### src/rtl/rv_multicycle_ctrl_pkg.sv
// rv_ctrl_pkg: shared types and encodings for the RV32I multi-cycle controller.
//   state_e    - FSM state encoding (also visible on the debug state output)
//   Op*        - RV32I major opcodes recognised by the controller
//   alu_sel_e  - ALU operation select
//   imm_sel_e  - immediate format select
//   wb_sel_e   - register-file writeback source
package rv_ctrl_pkg;

    typedef enum logic [2:0] {
        StFetch  = 3'd0,
        StDecode = 3'd1,
        StExec   = 3'd2,
        StMem    = 3'd3,
        StWb     = 3'd4,
        StTrap   = 3'd5
    } state_e;

    localparam logic [6:0] OpR      = 7'b0110011;
    localparam logic [6:0] OpImm    = 7'b0010011;
    localparam logic [6:0] OpLoad   = 7'b0000011;
    localparam logic [6:0] OpStore  = 7'b0100011;
    localparam logic [6:0] OpBranch = 7'b1100011;
    localparam logic [6:0] OpJal    = 7'b1101111;
    localparam logic [6:0] OpJalr   = 7'b1100111;
    localparam logic [6:0] OpLui    = 7'b0110111;
    localparam logic [6:0] OpAuipc  = 7'b0010111;

    typedef enum logic [3:0] {
        AluAdd   = 4'd0,
        AluSub   = 4'd1,
        AluSll   = 4'd2,
        AluSlt   = 4'd3,
        AluSltu  = 4'd4,
        AluXor   = 4'd5,
        AluSrl   = 4'd6,
        AluSra   = 4'd7,
        AluOr    = 4'd8,
        AluAnd   = 4'd9,
        AluCopyB = 4'd10
    } alu_sel_e;

    typedef enum logic [2:0] {
        ImmI = 3'd0,
        ImmS = 3'd1,
        ImmB = 3'd2,
        ImmU = 3'd3,
        ImmJ = 3'd4
    } imm_sel_e;

    typedef enum logic [1:0] {
        WbMem = 2'd0,
        WbAlu = 2'd1,
        WbPc4 = 2'd2
    } wb_sel_e;

    function automatic logic opcode_is_legal(input logic [6:0] op);
        case (op)
            OpR, OpImm, OpLoad, OpStore, OpBranch,
            OpJal, OpJalr, OpLui, OpAuipc: return 1'b1;
            default:                       return 1'b0;
        endcase
    endfunction

endpackage

### src/rtl/rv_multicycle_ctrl_if.sv
// rv_multicycle_ctrl_if: bundle between the multi-cycle controller and the
// datapath/memory side.
//   Inputs to the controller : mem_rdata, mem_ready, br_eq, br_lt
//   Outputs of the controller: mem_req, mem_rw, inst, A_sel, B_sel, imm_sel,
//                              alu_sel, br_un, pc_sel, pc_we, reg_we, wb_sel,
//                              state, illegal
//   master = controller, slave = datapath/memory.
interface rv_multicycle_ctrl_if;
    logic [31:0] mem_rdata;
    logic        mem_ready;
    logic        br_eq;
    logic        br_lt;
    logic        mem_req;
    logic        mem_rw;
    logic [31:0] inst;
    logic        A_sel;
    logic        B_sel;
    logic [2:0]  imm_sel;
    logic [3:0]  alu_sel;
    logic        br_un;
    logic        pc_sel;
    logic        pc_we;
    logic        reg_we;
    logic [1:0]  wb_sel;
    logic [2:0]  state;
    logic        illegal;

    modport master (
        input  mem_rdata, mem_ready, br_eq, br_lt,
        output mem_req, mem_rw, inst, A_sel, B_sel, imm_sel, alu_sel, br_un,
               pc_sel, pc_we, reg_we, wb_sel, state, illegal
    );

    modport slave (
        output mem_rdata, mem_ready, br_eq, br_lt,
        input  mem_req, mem_rw, inst, A_sel, B_sel, imm_sel, alu_sel, br_un,
               pc_sel, pc_we, reg_we, wb_sel, state, illegal
    );
endinterface

### src/rtl/rv_multicycle_ctrl_alu_dec.sv
// rv_alu_dec: combinational ALU operation decode.
//   i_opcode   - IR[6:0]
//   i_funct3   - IR[14:12]
//   i_funct7_5 - IR[30]
//   o_alu_sel  - ALU operation
module rv_alu_dec
    import rv_ctrl_pkg::*;
(
    input  logic [6:0] i_opcode,
    input  logic [2:0] i_funct3,
    input  logic       i_funct7_5,
    output alu_sel_e   o_alu_sel
);

    always_comb begin
        o_alu_sel = AluAdd;
        if (i_opcode == OpR || i_opcode == OpImm) begin
            case (i_funct3)
                // IR[30] means SUB only for register ops; ADDI ignores it.
                3'b000:  o_alu_sel = (i_opcode == OpR && i_funct7_5) ? AluSub : AluAdd;
                3'b001:  o_alu_sel = AluSll;
                3'b010:  o_alu_sel = AluSlt;
                3'b011:  o_alu_sel = AluSltu;
                3'b100:  o_alu_sel = AluXor;
                3'b101:  o_alu_sel = i_funct7_5 ? AluSra : AluSrl;
                3'b110:  o_alu_sel = AluOr;
                default: o_alu_sel = AluAnd;
            endcase
        end else if (i_opcode == OpLui) begin
            o_alu_sel = AluCopyB;
        end
    end

endmodule

### src/rtl/rv_multicycle_ctrl.sv
// rv_multicycle_ctrl: multi-cycle RV32I control FSM (FETCH/DECODE/EXEC/MEM/WB/TRAP).
// Holds the instruction register and drives all datapath selects and strobes.
//   clk - rising-edge clock
//   rst - asynchronous active-high reset
//   bus - controller side (master) of rv_multicycle_ctrl_if
// Datapath selects are decoded from IR in every state so they stay stable from
// EXEC through MEM and WB; strobes are qualified by state.
module rv_multicycle_ctrl
    import rv_ctrl_pkg::*;
#(
    parameter logic [31:0] RESET_IR    = 32'h0000_0013,
    parameter bit          TRAP_STICKY = 1'b1
) (
    input  logic                 clk,
    input  logic                 rst,
    rv_multicycle_ctrl_if.master bus
);

    state_e      r_state, w_state_next;
    logic [31:0] r_ir, w_ir_next;
    logic        r_taken, w_taken_next;
    logic        r_illegal, w_illegal_next;

    logic [6:0]  w_opcode;
    logic [2:0]  w_funct3;
    alu_sel_e    w_alu_sel;
    imm_sel_e    w_imm_sel;
    wb_sel_e     w_wb_sel;
    logic        w_a_sel, w_b_sel;
    logic        w_is_mem, w_is_store, w_is_branch, w_is_jump, w_writes_rd;
    logic        w_br_cond;

    assign w_opcode = r_ir[6:0];
    assign w_funct3 = r_ir[14:12];

    rv_alu_dec u_alu_dec (
        .i_opcode   (w_opcode),
        .i_funct3   (w_funct3),
        .i_funct7_5 (r_ir[30]),
        .o_alu_sel  (w_alu_sel)
    );

    // Opcode class decode
    always_comb begin
        w_a_sel     = 1'b0;
        w_b_sel     = 1'b0;
        w_imm_sel   = ImmI;
        w_wb_sel    = WbAlu;
        w_is_mem    = 1'b0;
        w_is_store  = 1'b0;
        w_is_branch = 1'b0;
        w_is_jump   = 1'b0;
        w_writes_rd = 1'b0;
        case (w_opcode)
            OpR: w_writes_rd = 1'b1;
            OpImm: begin
                w_b_sel     = 1'b1;
                w_writes_rd = 1'b1;
            end
            OpLoad: begin
                w_b_sel     = 1'b1;
                w_is_mem    = 1'b1;
                w_writes_rd = 1'b1;
                w_wb_sel    = WbMem;
            end
            OpStore: begin
                w_b_sel    = 1'b1;
                w_imm_sel  = ImmS;
                w_is_mem   = 1'b1;
                w_is_store = 1'b1;
            end
            OpBranch: begin
                w_a_sel     = 1'b1;
                w_b_sel     = 1'b1;
                w_imm_sel   = ImmB;
                w_is_branch = 1'b1;
            end
            OpJal: begin
                w_a_sel     = 1'b1;
                w_b_sel     = 1'b1;
                w_imm_sel   = ImmJ;
                w_is_jump   = 1'b1;
                w_writes_rd = 1'b1;
                w_wb_sel    = WbPc4;
            end
            OpJalr: begin
                w_b_sel     = 1'b1;
                w_is_jump   = 1'b1;
                w_writes_rd = 1'b1;
                w_wb_sel    = WbPc4;
            end
            OpLui: begin
                w_b_sel     = 1'b1;
                w_imm_sel   = ImmU;
                w_writes_rd = 1'b1;
            end
            OpAuipc: begin
                w_a_sel     = 1'b1;
                w_b_sel     = 1'b1;
                w_imm_sel   = ImmU;
                w_writes_rd = 1'b1;
            end
            default: ;
        endcase
    end

    // Branch outcome; funct3[1] selects unsigned compare on the comparator side.
    always_comb begin
        case (w_funct3)
            3'b000:  w_br_cond = bus.br_eq;
            3'b001:  w_br_cond = ~bus.br_eq;
            3'b100:  w_br_cond = bus.br_lt;
            3'b101:  w_br_cond = ~bus.br_lt;
            3'b110:  w_br_cond = bus.br_lt;
            3'b111:  w_br_cond = ~bus.br_lt;
            default: w_br_cond = 1'b0;
        endcase
    end

    // Next-state logic
    always_comb begin
        w_state_next   = r_state;
        w_ir_next      = r_ir;
        w_taken_next   = r_taken;
        w_illegal_next = r_illegal;
        unique case (r_state)
            StFetch: begin
                if (bus.mem_ready) begin
                    w_ir_next    = bus.mem_rdata;
                    w_state_next = StDecode;
                end
            end
            StDecode: begin
                if (opcode_is_legal(w_opcode)) begin
                    w_illegal_next = 1'b0;
                    w_state_next   = StExec;
                end else begin
                    w_illegal_next = 1'b1;
                    w_state_next   = StTrap;
                end
            end
            StExec: begin
                w_taken_next = w_is_branch & w_br_cond;
                w_state_next = w_is_mem ? StMem : StWb;
            end
            StMem: begin
                if (bus.mem_ready) begin
                    w_state_next = StWb;
                end
            end
            StWb: w_state_next = StFetch;
            StTrap: begin
                if (!TRAP_STICKY) begin
                    w_state_next = StFetch;
                end
            end
            default: w_state_next = StFetch;
        endcase
    end

    always_ff @(posedge clk or posedge rst) begin
        if (rst) begin
            r_state   <= StFetch;
            r_ir      <= RESET_IR;
            r_taken   <= 1'b0;
            r_illegal <= 1'b0;
        end else begin
            r_state   <= w_state_next;
            r_ir      <= w_ir_next;
            r_taken   <= w_taken_next;
            r_illegal <= w_illegal_next;
        end
    end

    // Strobes are gated by rst because reset parks the FSM in FETCH, which
    // would otherwise raise mem_req while reset is still held.
    always_comb begin
        bus.mem_req = ~rst & ((r_state == StFetch) | (r_state == StMem));
        bus.mem_rw  = (r_state == StMem) & w_is_store;
        bus.pc_we   = ~rst & (r_state == StWb);
        bus.reg_we  = ~rst & (r_state == StWb) & w_writes_rd;
        bus.pc_sel  = (r_state == StWb) & (w_is_jump | (w_is_branch & r_taken));
        bus.inst    = r_ir;
        bus.A_sel   = w_a_sel;
        bus.B_sel   = w_b_sel;
        bus.imm_sel = w_imm_sel;
        bus.alu_sel = w_alu_sel;
        bus.br_un   = r_ir[13];
        bus.wb_sel  = w_wb_sel;
        bus.state   = r_state;
        bus.illegal = r_illegal;
    end

endmodule

### src/flat_wrapper.sv
// flat-port wrapper written by rule: the top's interface ports become plain ports
module rv_multicycle_ctrl_flat import rv_ctrl_pkg::*;
#(
    parameter logic [31:0] RESET_IR    = 32'h0000_0013,
    parameter bit          TRAP_STICKY = 1'b1
)
  (clk, rst, bus_mem_rdata, bus_mem_ready, bus_br_eq, bus_br_lt, bus_mem_req, bus_mem_rw, bus_inst, bus_A_sel, bus_B_sel, bus_imm_sel, bus_alu_sel, bus_br_un, bus_pc_sel, bus_pc_we, bus_reg_we, bus_wb_sel, bus_state, bus_illegal);
  rv_multicycle_ctrl_if bus_i ();
  input  logic clk;
  input  logic rst;
  input wire logic [$bits(bus_i.mem_rdata)-1:0] bus_mem_rdata;
  input wire logic [$bits(bus_i.mem_ready)-1:0] bus_mem_ready;
  input wire logic [$bits(bus_i.br_eq)-1:0] bus_br_eq;
  input wire logic [$bits(bus_i.br_lt)-1:0] bus_br_lt;
  output wire logic [$bits(bus_i.mem_req)-1:0] bus_mem_req;
  output wire logic [$bits(bus_i.mem_rw)-1:0] bus_mem_rw;
  output wire logic [$bits(bus_i.inst)-1:0] bus_inst;
  output wire logic [$bits(bus_i.A_sel)-1:0] bus_A_sel;
  output wire logic [$bits(bus_i.B_sel)-1:0] bus_B_sel;
  output wire logic [$bits(bus_i.imm_sel)-1:0] bus_imm_sel;
  output wire logic [$bits(bus_i.alu_sel)-1:0] bus_alu_sel;
  output wire logic [$bits(bus_i.br_un)-1:0] bus_br_un;
  output wire logic [$bits(bus_i.pc_sel)-1:0] bus_pc_sel;
  output wire logic [$bits(bus_i.pc_we)-1:0] bus_pc_we;
  output wire logic [$bits(bus_i.reg_we)-1:0] bus_reg_we;
  output wire logic [$bits(bus_i.wb_sel)-1:0] bus_wb_sel;
  output wire logic [$bits(bus_i.state)-1:0] bus_state;
  output wire logic [$bits(bus_i.illegal)-1:0] bus_illegal;
  assign bus_i.mem_rdata = bus_mem_rdata;
  assign bus_i.mem_ready = bus_mem_ready;
  assign bus_i.br_eq = bus_br_eq;
  assign bus_i.br_lt = bus_br_lt;
  assign bus_mem_req = bus_i.mem_req;
  assign bus_mem_rw = bus_i.mem_rw;
  assign bus_inst = bus_i.inst;
  assign bus_A_sel = bus_i.A_sel;
  assign bus_B_sel = bus_i.B_sel;
  assign bus_imm_sel = bus_i.imm_sel;
  assign bus_alu_sel = bus_i.alu_sel;
  assign bus_br_un = bus_i.br_un;
  assign bus_pc_sel = bus_i.pc_sel;
  assign bus_pc_we = bus_i.pc_we;
  assign bus_reg_we = bus_i.reg_we;
  assign bus_wb_sel = bus_i.wb_sel;
  assign bus_state = bus_i.state;
  assign bus_illegal = bus_i.illegal;
  rv_multicycle_ctrl #(.RESET_IR(RESET_IR), .TRAP_STICKY(TRAP_STICKY)) u_core (.clk(clk), .rst(rst), .bus(bus_i));
endmodule
### config.mk
export PLATFORM = asap7
export DESIGN_NAME = rv_multicycle_ctrl_flat
export DESIGN_NICKNAME = d
export VERILOG_FILES = /design/src/rtl/rv_multicycle_ctrl_pkg.sv /design/src/rtl/rv_multicycle_ctrl_if.sv /design/src/rtl/rv_multicycle_ctrl_alu_dec.sv /design/src/rtl/rv_multicycle_ctrl.sv /design/src/flat_wrapper.sv
export SDC_FILE = /design/constraint.sdc
export NUM_CORES = 1
export LEC_CHECK = 0
export ABC_AREA = 1
export ABC_CLOCK_PERIOD_IN_PS = 420
export CAP_MARGIN = 40
export CORE_ASPECT_RATIO = 0.75
export CORE_MARGIN = 1.5
export CORE_UTILIZATION = 60
export CORNER = BC
export CTS_CLUSTER_DIAMETER = 25
export DETAILED_ROUTE_END_ITERATION = 10
export DONT_BUFFER_PORTS = 1
export PLACE_DENSITY = 0.78
export SLEW_MARGIN = 10
export SYNTH_ARGS = -nofsm -noshare
export SYNTH_HDL_FRONTEND = slang
export SYNTH_SLANG_ARGS = --single-unit
export TNS_END_PERCENT = 100
### constraint.sdc
# times in ps, capacitances in fF
create_clock -name clk -period 420 [get_ports clk]
set_input_delay 84 -clock clk [delete_from_list [all_inputs] [get_ports clk]]
set_output_delay 84 -clock clk [all_outputs]
set_load 0.5 [all_outputs]
==> impl_metrics.prom, run 1 <==
# TYPE chip_impl_metric gauge
chip_impl_info{name="status",value="finished clean"} 1
chip_impl_metric{name="timing.final.crit_share",unit="%"} 73.5
chip_impl_info{name="timing.critical_path.max_delay_family",value="flip-flops"} 1
chip_impl_metric{name="cell_area_synth",unit="um^2"} 31.6
chip_impl_metric{name="worst-path-buf-inv",unit=""} 2
chip_impl_info{name="yosysTopAreaCell",value="DFFASRHQNx1"} 1
chip_impl_info{name="rsz0062_at_grt",value="false"} 1
chip_impl_metric{name="worst_slew_pin_slew",unit="ps"} 115
chip_impl_metric{name="route.m4.wl",unit="um"} 108
chip_impl_metric{name="place.port_buffers",unit=""} 0
chip_impl_metric{name="drt_pre_antenna_iters",unit=""} 3
chip_impl_metric{name="setup_viol",unit=""} 0
chip_impl_metric{name="async_reset_ff_share",unit="%"} 100
chip_impl_metric{name="groute.usage.overall",unit="%"} 7.35
chip_impl_info{name="critPathKind",value="flop to output pin"} 1
chip_impl_metric{name="dr.first_iter.drc_count",unit=""} 75
chip_impl_metric{name="cts-hold-fix-buffers",unit=""} 0
chip_impl_metric{name="routed_wl",unit="um"} 631
chip_impl_metric{name="synth.yosys.seq_area_share",unit="%"} 44.5
chip_impl_metric{name="final.min_clock_period",unit="ps"} 309
chip_impl_metric{name="wl_per_cell",unit="um"} 1.97
chip_impl_metric{name="cts.repair.resized",unit=""} 0
chip_impl_info{name="yosys.cell_count.top_type",value="INVx1"} 1
chip_impl_metric{name="global_route_wire_length_before_repair",unit="um"} 982
chip_impl_metric{name="fmax",unit="MHz"} 3240
chip_impl_metric{name="yosysWarnings",unit=""} 1
chip_impl_metric{name="detailedPlacementHpwl",unit="um"} 515
chip_impl_info{name="timing.critical_path.from",value="u_core.bus.inst[5]$_DFFE_PP0P_"} 1
chip_impl_metric{name="post_cts_setup_bufs",unit=""} 0
chip_impl_metric{name="maxSlewHeadroom",unit="%"} 64.1
chip_impl_metric{name="p_sw_share",unit="%"} 41.8
chip_impl_metric{name="detailroute.wirelength.m3",unit="um"} 265
chip_impl_metric{name="powerDensity",unit="nW/um^2"} 21000
chip_impl_info{name="crit_path_end",value="bus_pc_sel"} 1
chip_impl_metric{name="final_cells",unit=""} 321
chip_impl_metric{name="critPathArrivalTime",unit="ps"} 225
chip_impl_metric{name="synth.ff_latch_count",unit=""} 37
chip_impl_metric{name="clock_insertion_delay_at_the_later_pin_of_the_skew_report",unit="ps"} 39
chip_impl_metric{name="wl_m2",unit="um"} 201
chip_impl_metric{name="power_report.internal_total",unit="mW"} 0.421
chip_impl_metric{name="switching_power",unit="mW"} 0.303
chip_impl_metric{name="chipHeight",unit="um"} 9.28
chip_impl_metric{name="count_of_nets_after_finishing",unit=""} 313
chip_impl_metric{name="drv.max_cap_violation_count",unit=""} 0
chip_impl_metric{name="synth_to_final_area_change",unit="%"} 9.15
chip_impl_metric{name="syn-mean-instance-area",unit="um^2"} 0.130
chip_impl_info{name="synth.cells.most_frequent",value="INVx1 (48), NAND2x1 (45), DFFASRHQNx1 (37), OA21x2 (37)"} 1
chip_impl_info{name="synth_area_leaders",value="DFFASRHQNx1 (44%), NAND2x1 (12%), OA21x2 (12%)"} 1
chip_impl_metric{name="std_cell_rows",unit=""} 22
chip_impl_metric{name="cp.required",unit="ps"} 336
chip_impl_metric{name="power_frac_clock",unit="%"} 9.6
chip_impl_metric{name="gpl.final_weighted_congestion",unit=""} 0.529
chip_impl_metric{name="power_frac_seq",unit="%"} 41.3
chip_impl_metric{name="post_synth_inst_count",unit=""} 243
chip_impl_info{name="critical_path_launch_point_type",value="flop"} 1
chip_impl_info{name="worst_r2r_endpoint",value="u_core.bus.inst[29]$_DFFE_PP0P_"} 1
chip_impl_metric{name="routed-via-count",unit=""} 2093
chip_impl_metric{name="initial_utilization",unit="%"} 63.9
chip_impl_metric{name="n_antenna_cell",unit=""} 0
chip_impl_metric{name="clock_sink_count",unit=""} 37
chip_impl_info{name="timing.rr.start",value="u_core.bus.state[0]$_DFFE_PP0P_"} 1
chip_impl_info{name="postSynth.topFlopCell",value="DFFASRHQNx1"} 1
chip_impl_metric{name="gr-total-overflow",unit=""} 0
chip_impl_metric{name="clock_path_buffers",unit=""} 2
chip_impl_metric{name="peakVddDrop",unit="uV"} 6670
chip_impl_metric{name="yosys.cell_types.count",unit=""} 28
chip_impl_metric{name="path_max_fanout",unit=""} 6
chip_impl_info{name="clk_root_buffer_cell",value="BUFx2"} 1
chip_impl_metric{name="setup_tns",unit="ps"} 0
chip_impl_metric{name="drtAntennaViolNets",unit=""} 0
chip_impl_metric{name="r2r_slack",unit="ps"} 188
chip_impl_metric{name="drt-vias-per-instance",unit=""} 6.52
chip_impl_metric{name="pwr-share-comb",unit="%"} 49.1
chip_impl_metric{name="die-width",unit="um"} 11.4
chip_impl_info{name="endpoint_kind",value="output pin"} 1
chip_impl_metric{name="hold_viol_final",unit=""} 0
chip_impl_metric{name="inst_count_dp",unit=""} 313
chip_impl_metric{name="synth_largest_type_area_fraction",unit="%"} 44.5
chip_impl_info{name="critical_path.slowest_cell",value="DFFASRHQNx1"} 1
chip_impl_metric{name="cell_count_along_the_critical_path",unit=""} 8
chip_impl_metric{name="drive_gt1_share",unit="%"} 23.5
chip_impl_metric{name="drc_errors_left",unit=""} 0
chip_impl_info{name="hold_path.class",value="flop to flop"} 1
chip_impl_metric{name="htree_levels",unit=""} 2
chip_impl_metric{name="leakage",unit="nW"} 17.2
chip_impl_metric{name="report.final.slew_viol_count",unit=""} 0
chip_impl_info{name="tritoncts",value="built"} 1
chip_impl_metric{name="maximum_number_of_pins_on_one_net_before_global_route_repair",unit=""} 41
chip_impl_info{name="worst_path_cell_chain",value="INVx5 -> NAND2x2 -> NOR2x2 -> NAND2x2 -> INVx4 -> AO21x1 -> AO21x1 -> AND2x2"} 1
chip_impl_metric{name="ioPinCount",unit=""} 90
chip_impl_metric{name="skew",unit="ps"} 3.08
chip_impl_metric{name="floorplan.core_area",unit="um^2"} 49.4
chip_impl_metric{name="worst_path_largest_cell_delay",unit="ps"} 65
chip_impl_metric{name="path_clk_slew",unit="ps"} 26
chip_impl_metric{name="first_global_vias",unit=""} 1954
chip_impl_metric{name="cts_made_buffers",unit=""} 5
chip_impl_metric{name="timing.reg2reg.worst_path_depth",unit=""} 5
chip_impl_metric{name="fp.dieArea",unit="um^2"} 106
[cell type report]
| cell class | instances | area, um^2 |
|---|---|---|
| fillers | 284 | 15.0 |
| tie cells | 37 | 1.62 |
| flip-flops and latches | 37 | 14.0 |
| well taps | 44 | 1.28 |
| clock buffers | 6 | 0.437 |
| clock inverters | 2 | 0.175 |
| multi-input cells | 143 | 14.2 |
| repair buffers | 2 | 0.408 |
| inverters | 50 | 2.29 |
[metrics by stage]
stage               hold WS (ps)  power (mW)  setup WS [ps]  util, %  instance area (um^2)
detailed placement          39.3       0.661            155     68.5                  33.8
finish                      39.7       0.724            111     69.7                  34.4
CTS                         39.9       0.729            108     69.7                  34.4
global route                41.4       0.753           99.8     69.7                  34.4
global placement            39.5       0.653            155     67.8                  33.5
floorplan                   37.9       0.633            118        -                  33.1
[cell usage in the layout (no fill, tap or decap), types with 2 or more instances in the layout]
| master | Yosys | routed |
|---|---|---|
| AND2x2 | 6 | 6 |
| AND3x1 | 6 | 6 |
| AO21x1 | 10 | 10 |
| AOI21x1 | 4 | 4 |
| BUFx2 | 7 | 6 |
| DFFASRHQNx1 | 37 | 37 |
| INVx1 | 48 | 48 |
| INVx4 | 1 | 3 |
| NAND2x1 | 45 | 45 |
| NAND2x2 | 3 | 3 |
| NAND3x1 | 3 | 3 |
| NOR2x1 | 10 | 10 |
| OA21x2 | 37 | 37 |
| OAI21x1 | 6 | 6 |
| OAI22x1 | 2 | 2 |
| OR4x1 | 3 | 2 |
| TIEHIx1 | 1 | 37 |
[power groups by stage]
stage	clock network, mW	logic (mW)	registers [mW]
2_1_floorplan	0	0.343	0.291
3_3_place_gp	0	0.350	0.303
3_5_place_dp	0	0.358	0.303
4_1_cts	0.0706	0.359	0.300
5_1_grt	0.0735	0.375	0.304
6_report	0.0694	0.355	0.299
[routing by layer]
metal	vias to the layer above	GRT usage (%)	part of all wire (%)
M5	0	4.19	8.7
M2	1089	15.1	32
M6	0	0	0
M3	168	12.1	42
M4	55	5.50	17
M1	781	-	-
M7	-	0	0
[registers in the layout (all words and copies together) (netlist names)]
signal              cells
u_core.r_taken          1
u_core.bus.illegal      1
u_core.bus.state        3
u_core.bus.inst        32
[logic make-up (layout without fill, tap and decap cells)]
group | count (synthesis) | in the layout | share of synthesized area, %
AOI/OAI and AO/OA | 62 | 62 | 20.6
xor gates and xnor gates | 1 | 1 | 0.508
buffers and inverters | 62 | 60 | 10.4
DFF | 37 | 37 | 44.5
other | 1 | 37 | 0.139
and+or+nand+nor | 80 | 80 | 23.8
[how the worst min path moves through the flow]
| stage | slack [ps] | from | depth (start not counted) | endpoint |
|---|---|---|---|---|
| CTS | 40 | u_core.r_taken$_DFFE_PP0P_ | 1 | u_core.r_taken$_DFFE_PP0P_ |
| floorplan | 38 | u_core.r_taken$_DFFE_PP0P_ | 1 | u_core.r_taken$_DFFE_PP0P_ |
| global route | 41 | u_core.r_taken$_DFFE_PP0P_ | 1 | u_core.r_taken$_DFFE_PP0P_ |
| detailed placement | 39 | u_core.r_taken$_DFFE_PP0P_ | 1 | u_core.r_taken$_DFFE_PP0P_ |
| global placement | 39 | u_core.r_taken$_DFFE_PP0P_ | 1 | u_core.r_taken$_DFFE_PP0P_ |
| finish | 40 | u_core.r_taken$_DFFE_PP0P_ | 1 | u_core.r_taken$_DFFE_PP0P_ |
Power figures use the tool's default switching activity.
==> inputs of run 2 (changes only) <==
ABC_CLOCK_PERIOD_IN_PS = 290   (was 420)
clock period = 290 ps   (was 420 ps; I/O delays follow)
==> run 2 against run 1 <==
First-iteration DRC count increased by 1.3%. Wire length decreased by 0.32%. Utilization unchanged. Total power grew 45%. Global-route usage shrank 0.10 points. Worst setup slack got worse by 100 ps. Sequential share of layout area unchanged. Sequential power rose by 44%. Worst hold slack got worse by 33 ps. Non-clock buffer count grew 2.
==> impl_metrics.prom, run 2 (same netlist as run 1, synthesis figures left out) <==
# TYPE chip_impl_metric gauge
chip_impl_metric{name="drv.max_cap_violation_count",unit=""} 0
chip_impl_metric{name="inst_count_dp",unit=""} 313
chip_impl_metric{name="dr.first_iter.drc_count",unit=""} 76
chip_impl_metric{name="count_of_nets_after_finishing",unit=""} 315
chip_impl_metric{name="r2r_slack",unit="ps"} 67
chip_impl_metric{name="maxSlewHeadroom",unit="%"} 57.7
chip_impl_metric{name="skew",unit="ps"} 3.26
chip_impl_metric{name="largest_register_ff_count",unit=""} 32
chip_impl_info{name="crit_path_end",value="bus_pc_sel"} 1
chip_impl_metric{name="powerDensity",unit="nW/um^2"} 30500
chip_impl_metric{name="post_route_hold_slack",unit="ps"} 6.49
chip_impl_metric{name="report.final.slew_viol_count",unit=""} 0
chip_impl_info{name="status",value="finished clean"} 1
chip_impl_metric{name="post_cts_setup_bufs",unit=""} 0
chip_impl_metric{name="drtAntennaViolNets",unit=""} 0
chip_impl_info{name="critical_path_launch_point_type",value="flop"} 1
chip_impl_metric{name="drt_pre_antenna_iters",unit=""} 4
chip_impl_metric{name="drive_gt1_share",unit="%"} 24.0
chip_impl_metric{name="routed_wl",unit="um"} 629
chip_impl_metric{name="worst_slew_pin_slew",unit="ps"} 135
chip_impl_metric{name="groute.usage.overall",unit="%"} 7.24
chip_impl_metric{name="maximum_number_of_pins_on_one_net_before_global_route_repair",unit=""} 65
chip_impl_metric{name="clock_sink_count",unit=""} 37
chip_impl_metric{name="cts_made_buffers",unit=""} 5
chip_impl_metric{name="leakage",unit="nW"} 17.0
chip_impl_metric{name="cp.required",unit="ps"} 232
chip_impl_metric{name="setup_tns",unit="ps"} 0
chip_impl_metric{name="drt-vias-per-instance",unit=""} 6.40
chip_impl_metric{name="fillerInstances",unit=""} 290
chip_impl_metric{name="timing.reg2reg.worst_path_depth",unit=""} 5
chip_impl_metric{name="cts-hold-fix-buffers",unit=""} 0
chip_impl_metric{name="chipHeight",unit="um"} 9.28
chip_impl_metric{name="timing.final.crit_share",unit="%"} 96.0
chip_impl_metric{name="die-width",unit="um"} 11.4
chip_impl_metric{name="global_route_wire_length_before_repair",unit="um"} 972
chip_impl_info{name="layout.cells.most_common",value="INVx1"} 1
chip_impl_metric{name="setup_viol",unit=""} 0
chip_impl_metric{name="htree_levels",unit=""} 2
chip_impl_metric{name="gr-total-overflow",unit=""} 0
chip_impl_metric{name="clock_insertion_delay_at_the_later_pin_of_the_skew_report",unit="ps"} 39
chip_impl_metric{name="critPathArrivalTime",unit="ps"} 220
chip_impl_info{name="critPathKind",value="flop to output pin"} 1
chip_impl_metric{name="initial_utilization",unit="%"} 63.9
chip_impl_metric{name="n_antenna_cell",unit=""} 0
chip_impl_metric{name="fp.dieArea",unit="um^2"} 106
chip_impl_info{name="worst_r2r_endpoint",value="u_core.bus.inst[26]$_DFFE_PP0P_"} 1
chip_impl_metric{name="path_clk_slew",unit="ps"} 26
chip_impl_info{name="final_cell_mix",value="INVx1 (48), NAND2x1 (45), OA21x2 (37), DFFASRHQNx1 (37), TIEHIx1 (37)"} 1
chip_impl_metric{name="ioPinCount",unit=""} 90
chip_impl_metric{name="peakVddDrop",unit="uV"} 9110
chip_impl_metric{name="gpl.final_weighted_congestion",unit=""} 0.563
chip_impl_info{name="timing.rr.start",value="u_core.bus.state[1]$_DFFE_PP0P_"} 1
chip_impl_info{name="timing.critical_path.from",value="u_core.bus.inst[4]$_DFFE_PP1P_"} 1
chip_impl_metric{name="final_cells",unit=""} 323
chip_impl_metric{name="wl_per_cell",unit="um"} 1.95
chip_impl_info{name="rsz0062_at_grt",value="false"} 1
chip_impl_info{name="tritoncts",value="built"} 1
chip_impl_metric{name="drc_errors_left",unit=""} 0
chip_impl_metric{name="hold_viol_final",unit=""} 0
chip_impl_metric{name="fmax",unit="MHz"} 3590
chip_impl_info{name="endpoint_kind",value="output pin"} 1
chip_impl_metric{name="cts.repair.resized",unit=""} 0
chip_impl_metric{name="std_cell_rows",unit=""} 22
chip_impl_metric{name="floorplan.core_area",unit="um^2"} 49.4
chip_impl_metric{name="place.port_buffers",unit=""} 0
chip_impl_metric{name="detailedPlacementHpwl",unit="um"} 502
chip_impl_metric{name="clock_path_buffers",unit=""} 2
chip_impl_metric{name="routed-via-count",unit=""} 2068
chip_impl_metric{name="path_max_fanout",unit=""} 6
chip_impl_metric{name="power",unit="mW"} 1.05
chip_impl_metric{name="synth_to_final_area_change",unit="%"} 9.15
chip_impl_info{name="hold_path.class",value="primary input to async pin"} 1
chip_impl_metric{name="final.min_clock_period",unit="ps"} 278
chip_impl_metric{name="first_global_vias",unit=""} 2005
chip_impl_info{name="clk_root_buffer_cell",value="BUFx2"} 1
==> run 2: worst max-delay path, stage by stage (launching register included) <==
cell and delay [ps]:
DFFASRHQNx1 63, NAND2x2 23, NOR2x2 17, NAND2x2 18, INVx4 6, AO21x1 21, AO21x1 17, AND2x2 14
==> run 2: metal layers <==
layer  vias up  routed length (um)  GRT usage, %
M5           0                  49          3.72
M7           -                   0             0
M6           0                   0             0
M4          53                 103          5.30
M2        1059                 216          14.9
M3         171                 259          12.3
M1         785                   -             -
==> run 2: power by group <==
| part | leakage, nW | switching (mW) | internal (mW) |
|---|---|---|---|
| Sequential | 4.53 | 0.0969 | 0.335 |
| Combinational | 12.1 | 0.275 | 0.244 |
| Clock | 0.391 | 0.0674 | 0.0323 |
==> run 2: final cells by class <==
class | instances | area [um^2] | share of cell area (%)
clock buffer | 6 | 0.437 | 1.27
clock inverter | 2 | 0.175 | 0.508
inverter | 50 | 2.29 | 6.65
multi-input combinational | 143 | 14.2 | 41.2
sequential | 37 | 14.0 | 40.7
tap | 44 | 1.28 | 3.73
tie | 37 | 1.62 | 4.70
timing repair buffer | 4 | 0.408 | 1.19
==> run 2: worst min path at each step <==
| stage | endpoint | slack [ps] | cells after the start |
|---|---|---|---|
| floorplan | u_core.r_taken$_DFFE_PP0P_ | 38 | 1 |
| global placement | u_core.r_taken$_DFFE_PP0P_ | 39 | 1 |
| detailed placement | u_core.r_taken$_DFFE_PP0P_ | 40 | 1 |
| CTS | u_core.bus.illegal$_DFFE_PP0P_ | 6 | 1 |
| global route | u_core.bus.illegal$_DFFE_PP0P_ | 6 | 1 |
| finish | u_core.bus.illegal$_DFFE_PP0P_ | 6 | 1 |
==> run 2: metrics by stage <==
step	utilization, %	setup WS (ps)	area, um^2
floorplan	-	39.9	33.1
global placement	68.1	54.7	33.7
detailed placement	68.1	51.3	33.7
CTS	69.4	5.26	34.3
global route	69.7	3.36	34.4
finish	69.7	11.7	34.4
